`config.mk`:
```
export PLATFORM = asap7
export DESIGN_NAME = uart_program_loader_flat
export DESIGN_NICKNAME = d
export VERILOG_FILES = /design/src/rtl/uart_program_loader_if.sv /design/src/rtl/uart_program_loader.sv /design/src/flat_wrapper.sv
export SDC_FILE = /design/constraint.sdc
export NUM_CORES = 1
export LEC_CHECK = 0
export ABC_AREA = 1
export BUFFER_PORTS_ARGS = -buffer_cell BUFx3_ASAP7_75t_R
export CORE_ASPECT_RATIO = 0.6
export CORE_MARGIN = 1.2
export CORE_UTILIZATION = 59
export CORNER = TC
export CTS_CLUSTER_SIZE = 8
export DETAILED_ROUTE_END_ITERATION = 10
export PLACE_DENSITY_LB_ADDON = 0.3
export REMOVE_ABC_BUFFERS = 1
export SYNTH_ARGS = -nofsm -noshare
export SYNTH_HDL_FRONTEND = slang
export SYNTH_SLANG_ARGS = --single-unit
```
`constraint.sdc`:
```
# times in ps, capacitances in fF
create_clock -name clk -period 330 [get_ports clk]
set_input_delay 16.5 -clock clk [delete_from_list [all_inputs] [get_ports clk]]
set_output_delay 16.5 -clock clk [all_outputs]
set_load 2 [all_outputs]
```
`src/rtl/uart_program_loader_if.sv`:
```
// Bundle of the loader's stream, memory-write and core-control signals.
// The loader side uses modport master; the UART/memory/core side uses slave.
interface uart_program_loader_if #(
  parameter int unsigned IMEM_ADDR_WIDTH = 10
);
  logic                       rx_valid;
  logic [7:0]                 rx_data;
  logic                       rx_error;
  logic                       load_req;
  logic                       imem_we;
  logic [IMEM_ADDR_WIDTH-1:0] imem_addr;
  logic [31:0]                imem_wdata;
  logic                       cpu_hold;
  logic                       cpu_start;
  logic                       load_error;
  logic [IMEM_ADDR_WIDTH:0]   words_loaded;

  modport master (
    input  rx_valid, rx_data, rx_error, load_req,
    output imem_we, imem_addr, imem_wdata, cpu_hold, cpu_start, load_error, words_loaded
  );

  modport slave (
    output rx_valid, rx_data, rx_error, load_req,
    input  imem_we, imem_addr, imem_wdata, cpu_hold, cpu_start, load_error, words_loaded
  );
endinterface

```
`src/rtl/uart_program_loader.sv`:
```
// Boot loader: receives a little-endian word count followed by that many
// little-endian words over the UART byte stream, writes them to instruction
// memory from address 0 upward, then releases the core.
module uart_program_loader #(
  parameter int unsigned IMEM_ADDR_WIDTH = 10
) (
  input logic                  clk,
  input logic                  rst,
  uart_program_loader_if.master bus
);

  localparam int unsigned AW = IMEM_ADDR_WIDTH;

  typedef enum logic [1:0] {StLen, StLoad, StRun, StErr} state_e;

  state_e       state_q;
  logic [1:0]   byte_cnt_q;
  logic [23:0]  word_q;      // bytes 0..2 of the word being assembled
  logic [AW:0]  n_q;
  logic [AW:0]  words_q;
  logic         we_q;
  logic [AW-1:0] addr_q;
  logic [31:0]  wdata_q;
  logic         hold_q;
  logic         start_q;
  logic         err_q;

  logic [31:0]  full_word;
  logic [32:0]  capacity;

  assign full_word = {bus.rx_data, word_q};
  assign capacity  = 33'(1) << AW;

  // Single FSM with registered outputs; priority is rst > load_req > rx_error > rx_valid.
  always_ff @(posedge clk) begin
    if (rst) begin
      state_q    <= StLen;
      byte_cnt_q <= '0;
      word_q     <= '0;
      n_q        <= '0;
      words_q    <= '0;
      we_q       <= 1'b0;
      addr_q     <= '0;
      wdata_q    <= '0;
      hold_q     <= 1'b1;
      start_q    <= 1'b0;
      err_q      <= 1'b0;
    end else begin
      we_q    <= 1'b0;
      start_q <= 1'b0;
      if (bus.load_req) begin
        // Restart discards any partial word; a write already on the port completes.
        state_q    <= StLen;
        hold_q     <= 1'b1;
        byte_cnt_q <= '0;
        word_q     <= '0;
        n_q        <= '0;
        words_q    <= '0;
        err_q      <= 1'b0;
      end else begin
        unique case (state_q)
          StLen, StLoad: begin
            if (bus.rx_error) begin
              state_q <= StErr;
              hold_q  <= 1'b1;
              err_q   <= 1'b1;
            end else if (state_q == StLoad && words_q == n_q) begin
              // Last word was written in the previous cycle.
              state_q <= StRun;
              hold_q  <= 1'b0;
              start_q <= 1'b1;
            end else if (bus.rx_valid) begin
              byte_cnt_q <= byte_cnt_q + 2'd1;
              case (byte_cnt_q)
                2'd0:    word_q[7:0]   <= bus.rx_data;
                2'd1:    word_q[15:8]  <= bus.rx_data;
                2'd2:    word_q[23:16] <= bus.rx_data;
                default: word_q        <= '0;
              endcase
              if (byte_cnt_q == 2'd3) begin
                if (state_q == StLen) begin
                  if (full_word == '0) begin
                    state_q <= StRun;
                    hold_q  <= 1'b0;
                    start_q <= 1'b1;
                  end else if ({1'b0, full_word} > capacity) begin
                    state_q <= StErr;
                    err_q   <= 1'b1;
                  end else begin
                    state_q <= StLoad;
                    n_q     <= full_word[AW:0];
                  end
                end else begin
                  we_q    <= 1'b1;
                  addr_q  <= words_q[AW-1:0];
                  wdata_q <= full_word;
                  words_q <= words_q + (AW + 1)'(1);
                end
              end
            end
          end
          StRun, StErr: begin
            // Bytes and framing errors are ignored until load_req.
          end
        endcase
      end
    end
  end

  assign bus.imem_we      = we_q;
  assign bus.imem_addr    = addr_q;
  assign bus.imem_wdata   = wdata_q;
  assign bus.cpu_hold     = hold_q;
  assign bus.cpu_start    = start_q;
  assign bus.load_error   = err_q;
  assign bus.words_loaded = words_q;

endmodule

```
`src/flat_wrapper.sv`:
```
// flat-port wrapper written by rule: the top's interface ports become plain ports
module uart_program_loader_flat 
#(
  parameter int unsigned IMEM_ADDR_WIDTH = 10
)
  (clk, rst, bus_rx_valid, bus_rx_data, bus_rx_error, bus_load_req, bus_imem_we, bus_imem_addr, bus_imem_wdata, bus_cpu_hold, bus_cpu_start, bus_load_error, bus_words_loaded);
  uart_program_loader_if #(.IMEM_ADDR_WIDTH(IMEM_ADDR_WIDTH)) bus_i ();
  input logic clk;
  input logic rst;
  input wire logic [$bits(bus_i.rx_valid)-1:0] bus_rx_valid;
  input wire logic [$bits(bus_i.rx_data)-1:0] bus_rx_data;
  input wire logic [$bits(bus_i.rx_error)-1:0] bus_rx_error;
  input wire logic [$bits(bus_i.load_req)-1:0] bus_load_req;
  output wire logic [$bits(bus_i.imem_we)-1:0] bus_imem_we;
  output wire logic [$bits(bus_i.imem_addr)-1:0] bus_imem_addr;
  output wire logic [$bits(bus_i.imem_wdata)-1:0] bus_imem_wdata;
  output wire logic [$bits(bus_i.cpu_hold)-1:0] bus_cpu_hold;
  output wire logic [$bits(bus_i.cpu_start)-1:0] bus_cpu_start;
  output wire logic [$bits(bus_i.load_error)-1:0] bus_load_error;
  output wire logic [$bits(bus_i.words_loaded)-1:0] bus_words_loaded;
  assign bus_i.rx_valid = bus_rx_valid;
  assign bus_i.rx_data = bus_rx_data;
  assign bus_i.rx_error = bus_rx_error;
  assign bus_i.load_req = bus_load_req;
  assign bus_imem_we = bus_i.imem_we;
  assign bus_imem_addr = bus_i.imem_addr;
  assign bus_imem_wdata = bus_i.imem_wdata;
  assign bus_cpu_hold = bus_i.cpu_hold;
  assign bus_cpu_start = bus_i.cpu_start;
  assign bus_load_error = bus_i.load_error;
  assign bus_words_loaded = bus_i.words_loaded;
  uart_program_loader #(.IMEM_ADDR_WIDTH(IMEM_ADDR_WIDTH)) u_core (.clk(clk), .rst(rst), .bus(bus_i));
endmodule
```
==> results of run 1 <==
==> synthesized netlist by cell type (all sizes together) <==
| cell type | number | share of area, % |
|---|---|---|
| AND3 | 6 | 0.66 |
| NOR3 | 4 | 0.81 |
| OAI21 | 74 | 11 |
| OR2 | 1 | 0.11 |
| OA21 | 6 | 0.77 |
| DFFHQN | 96 | 35 |
| AND4 | 1 | 0.13 |
| AOI21 | 29 | 4.3 |
| NAND3 | 31 | 6.2 |
| XOR2 | 7 | 1.4 |
| BUF | 29 | 4.5 |
| XNOR2 | 7 | 1.4 |
| NOR2 | 90 | 13 |
| AO21 | 15 | 1.6 |
| INV | 109 | 6.2 |
| AND2 | 65 | 7.9 |
| NAND2 | 44 | 5.0 |
==> power groups by stage <==
stage	clock (uW)	sequential (uW)	combinational (uW)
after global placement	0	361	54.0
after detailed placement	0	361	54.7
after global routing	195	346	62.6
after CTS	186	346	59.3
after floorplan	0	362	43.9
final	184	346	59.9
==> stage by stage <==
stage / std cells / cell area [sq um]
global placement: 739 / 86.1
CTS: 777 / 89.2
floorplan: 585 / 76.0
global route: 785 / 90.6
detailed placement: 739 / 86.1
finish: 785 / 90.6
==> layout make-up <==
type	instances	area [sq um]	area share, %
well taps	64	1.87	2.06
multi-input cells	380	43.5	48.0
clock inverters	5	0.365	0.402
clock buffers	11	1.15	1.27
repair buffers	120	10.7	11.8
inverters	109	4.97	5.49
flip-flops and latches	96	28.0	30.9
==> registers in the layout, indices dropped and copies added (netlist names), 2 cells and up <==
name                     cells
u_core.bus.imem_addr        10
u_core.bus.imem_wdata       32
u_core.bus.words_loaded     11
u_core.byte_cnt_q            2
u_core.n_q                  11
u_core.state_q               2
u_core.word_q               24
==> routing by layer <==
layer	track usage, %	share of wire (%)	up-vias
M1	-	-	2074
M2	22.4	44	2699
M3	15.7	42	288
M4	3.74	12	51
M5	1.96	2.7	0
M6	0	0	0
M7	0	0	-
==> critical path, delay by kind of cell, from the launching register on <==
kind            cells  cell delay (ps)
simple gates        8              154
compound gates      1               18
flops               1               78
buf+inv             2               48
==> kinds of logic after synthesis <==
family / count (synthesis) / synth area share, %
AOI/OAI and AO/OA: 124 / 17.5
buffers and inverters: 138 / 10.7
and+or+nand+nor: 242 / 33.7
DFF: 96 / 35.2
xor gates and xnor gates: 14 / 2.86
==> worst max-delay path by stage <==
| stage | from | slack (ps) | end | cells after the start |
|---|---|---|---|---|
| finish | u_core.bus.words_loaded[9] | -2 | u_core.bus.imem_addr[6] | 11 |
| global route | u_core.bus.words_loaded[9] | -3 | u_core.word_q[23] | 13 |
| CTS | u_core.n_q[9] | 12 | u_core.bus.words_loaded[0] | 11 |
| detailed placement | u_core.n_q[9] | 0.4 | u_core.bus.words_loaded[0] | 11 |
| global placement | u_core.n_q[9] | 8 | u_core.bus.words_loaded[0] | 11 |
| floorplan | u_core.bus.words_loaded[9] | -132 | u_core.bus.imem_addr[0] | 10 |
==> repair_timing <==
item | in CTS | in global routing
endpoints found under the hold margin | 26 | 0
gates cloned | 0 | 1
pin swaps | 0 | 10
hold buffers | 22 | 0
resized for setup | 1 | 12
endpoints found under the setup margin | 1 | 23
setup buffers | 0 | 7
==> run_results.csv, run 1 <==
group,metric,value,unit
status,run_status,"complete, but fails checks",
status,violations,"setup timing",
global_routing,overflow,0,
power,p_seq_share,58.6,%
power,p_int,431,uW
routing,ant_nets,0,
layout,antenna_cells,0,
clock_tree,cts_buffers,9,
layout,fin_nets,729,
routing,routed_wl,1410,um
setup_path,r2r_end,"u_core.bus.imem_addr[6]",
setup_path,crit_fanout,37,
power,p_clk_share,31.3,%
global_routing,first_global_vias,4773,
clock_tree,htreeDepth,3,
floorplan,die-area,198,sq um
clock_tree,cts-root-buf,"BUFx4",
placed_design,dp.final_hpwl,1070,um
setup_path,worstPathArrival,385,ps
timing,fin_ws,-2.08,ps
clock_tree,clk_pin_slew,28,ps
timing,worst_slew_pin_slew,113,ps
setup_path,slowest_delay,78,ps
power,cellLeakagePower,0.0937,uW
clock_tree,cts.sinks,96,
placed_design,dp_slack,0.428,ps
layout,mostFrequentLayoutCell,"INVx1",
setup_path,r2r_start,"u_core.bus.words_loaded[9]",
setup_path,rrSetupSlack,-2,ps
setup_path,cp.required,383,ps
synthesis,netlist_area,79.6,sq um
clock_tree,tritoncts,"built",
clock_tree,cts_buffer_depth,2,
clock_tree,clkLatencyLatePin,66,ps
routing,first_pass_iters,4,
worst_hold_path,hp-start,"rst",
routing,m3_length,591,um
setup_path,rr_worst_depth,11,
timing,hold_violations,0,
power,switching_share,26.9,%
synthesis,seq_area_frac_synth,35.2,%
timing,rsz0062_at_grt,"true",
power,peakVddDrop,2620,uV
synthesis,synth-seq-cells,96,
routing,drtIter0Drc,93,
power,power.density,6520,nW/um^2
timing,whs,9.80,ps
placed_design,numPortBuffers,69,
routing,wl_per_cell,1.79,um
floorplan,fp.coreArea,129,sq um
global_routing,grtUsageTotal,8.99,%
floorplan,die_x,17.4,um
routing,wl_m2,615,um
worst_hold_path,min_to,"u_core.bus.imem_we",
worst_hold_path,whs_path_depth,5,
synthesis,synth_warnings,1,
setup_path,cp-start-kind,"flop",
power,p_sw,159,uW
routing,wl_m4,164,um
routing,drt-vias-per-instance,6.51,
job,timing.max_cap.violations,0,
setup_path,critical_path_class,"flop to flop",
synthesis,synth.distinct_cells,29,
routing,drc,0,
floorplan,fp.dieH,11.4,um
timing,finalSetupViolations,2,
power,p_total,590,uW
timing,clock.fmax,3.01,GHz
setup_path,crit_path_top_delay_cell,"DFFHQNx2",
synthesis,syn_area_per_cell,0.130,sq um
power,p_comb_share,10.1,%
setup_path,endpoint_kind,"flop",
global_routing,grt_pass1_wl,2290,um
layout,final_cell_mix,"102 x INVx1, 95 x DFFHQNx1, 92 x BUFx3, 74 x OAI21x1, 49 x NOR2x1",
placed_design,routabilityCongestion,0.569,
worst_hold_path,hp-class,"input pin to flop",
timing,slew_viol_final,0,
timing,skew,5.40,ps
floorplan,io_pins,70,
routing,vias,5112,
timing,slew_headroom,64.7,%
floorplan,initial_utilization,61.8,%
layout,fillCellCount,660,
setup_path,crit_path_cell_trace,"INVx6 -> NAND2x2 -> NAND3x1 -> NOR2x1 -> NAND2x1 -> OAI21x1 -> NOR2x2 -> NAND2x2 -> BUFx6f -> AND2x2 -> NOR2x2",
layout,drive_gt1_share,37.9,%
timing,fin_crit_sh,101,%
synthesis,synthCells,614,
timing,tns,-3.30,ps
layout,area_growth,13.8,%
timing,post-route-min-period,332,ps
floorplan,row_count,32,
layout,final_util,70.3,%
global_routing,grt_max_degree,49,
(Power assumes the default switching activity.)
==> run 2, diff against run 1 <==
MAX_ROUTING_LAYER = M5   (was unset)
PLACE_DENSITY = 0.9   (was unset)
PLACE_DENSITY_LB_ADDON = unset   (was 0.3)
==> run_results.csv, run 2 (synthesized netlist as in run 1, its figures left out) <==
group,metric,value,unit
floorplan,row_count,32,
routing,ant_nets,0,
power,power.density,7730,nW/um^2
timing,hold_violations,0,
routing,drt-vias-per-instance,6.54,
global_routing,overflow,0,
routing,wl_m4,157,um
floorplan,initial_utilization,61.8,%
timing,post-route-min-period,326,ps
placed_design,dp.final_hpwl,1080,um
setup_path,crit_fanout,40,
layout,final_util,71.2,%
clock_tree,htreeDepth,3,
layout,final_cell_mix,"102 x INVx1, 95 x DFFHQNx1, 88 x BUFx3, 74 x OAI21x1, 50 x AND2x2",
clock_tree,cts-root-buf,"BUFx4",
routing,wl_per_cell,1.89,um
worst_hold_path,hp-class,"input pin to flop",
timing,fin_crit_sh,98.9,%
global_routing,first_global_vias,4855,
layout,antenna_cells,0,
job,timing.max_cap.violations,0,
timing,finalSetupViolations,0,
worst_hold_path,whs_path_depth,5,
global_routing,grt_pass1_wl,2380,um
timing,skew,5.89,ps
layout,mostFrequentLayoutCell,"INVx1",
timing,slew_viol_final,0,
timing,worst_slew_pin_slew,118,ps
routing,drc,0,
clock_tree,cts_buffer_depth,2,
layout,drive_gt1_share,37.2,%
layout,fin_nets,724,
layout,largest_register_ffs,32,
routing,m3_length,653,um
layout,fillCellCount,574,
power,cellLeakagePower,0.0954,uW
floorplan,die-area,198,sq um
setup_path,cp.required,386,ps
timing,clock.fmax,3.06,GHz
clock_tree,cts.sinks,96,
clock_tree,cts_buffers,9,
status,run_status,"complete, no violations",
clock_tree,clk_pin_slew,31,ps
setup_path,rr_worst_depth,11,
floorplan,io_pins,70,
power,peakVddDrop,3060,uV
floorplan,fp.dieH,11.4,um
timing,rsz0062_at_grt,"false",
placed_design,routabilityCongestion,0.621,
global_routing,grtUsageTotal,12.2,%
routing,routed_wl,1470,um
layout,area_growth,15.3,%
setup_path,cp-start-kind,"flop",
global_routing,grt_max_degree,46,
setup_path,critical_path_class,"flop to flop",
routing,first_pass_iters,5,
placed_design,numPortBuffers,69,
setup_path,endpoint_kind,"flop",
floorplan,die_x,17.4,um
routing,drtIter0Drc,62,
floorplan,fp.coreArea,129,sq um
placed_design,dpl-instance-area,85.9,sq um
timing,slew_headroom,63.2,%
clock_tree,clkLatencyLatePin,69,ps
setup_path,worstPathArrival,382,ps
routing,vias,5098,
clock_tree,tritoncts,"built",
routing,wl_m2,603,um
layout,final_cell_area,91.7,sq um
[run 2: cell types whose count changed in the layout (fill, tap and decap cells not counted), sizes merged]
| cell | change |
|---|---|
| BUF | -3 |
| CKINVDC | +1 |
| INV | -3 |
[run 2: worst max-delay path, stage by stage, from the launching register on]
cell      delay [ps]
DFFHQNx2          79
INVx6             16
NAND2x2           10
NAND3x1           16
NOR2x1            15
NAND2x1           19
OAI21x1           18
NOR2x2            18
NAND2x2           17
BUFx10            34
AND2x2            41
NOR2x2            10
[run 2: final cells by class]
type / count / area, sq um / area share (%)
well taps: 64 / 1.87 / 2.03
flip-flops and latches: 96 / 28.0 / 30.5
inverters: 109 / 4.97 / 5.42
clock inverters: 3 / 0.525 / 0.572
multi-input cells: 380 / 43.3 / 47.2
repair buffers: 115 / 10.4 / 11.3
clock buffers: 13 / 2.67 / 2.91
[run 2: final timing paths]
path / from / endpoint / slack, ps
setup / recovery: u_core.bus.words_loaded[9] / u_core.bus.imem_wdata[29] / 4
hold / removal: rst / u_core.bus.imem_we / 6
setup reg to reg: u_core.bus.words_loaded[9] / u_core.bus.imem_wdata[29] / 4
hold reg to reg: u_core.word_q[10] / u_core.word_q[10] / 54
[run 2: metrics by stage]
stage | worst slack (ps) | total power (uW) | hold WS, ps | cells | setup TNS [ps]
after floorplan | -132 | 405 | 13.9 | 585 | -6459
after global placement | 10.6 | 415 | 33.2 | 738 | 0
after detailed placement | -0.726 | 416 | 34.2 | 738 | -0.726
after CTS | 0.957 | 710 | 5.23 | 775 | 0
after global routing | 2.70 | 723 | 5.85 | 780 | 0
final | 3.62 | 709 | 5.73 | 780 | 0
[run 2: layer usage]
metal	up-vias	part of all wire (%)	GRT usage, %
M7	-	0	-
M5	0	3.8	2.83
M4	58	11	2.82
M6	0	0	-
M2	2704	41	22.6
M1	2064	-	-
M3	272	44	17.3
[run 2: timing repair]
| item | 4_1_cts | 5_1_grt |
|---|---|---|
| setup buffers | 0 | 4 |
| endpoints found under the setup margin | 1 | 24 |
| hold buffers | 21 | 0 |
| pin swaps | 0 | 5 |
| hold endpoints to repair | 23 | 0 |
| resized for setup | 1 | 11 |
| gates cloned | 0 | 1 |
[run 2: power by group]
group	internal [uW]	switching, uW	leakage, uW	total [uW]
clock	176	129	0.00434	305
combinational	20.2	39.1	0.0700	59.3
sequential	344	1.65	0.0211	346
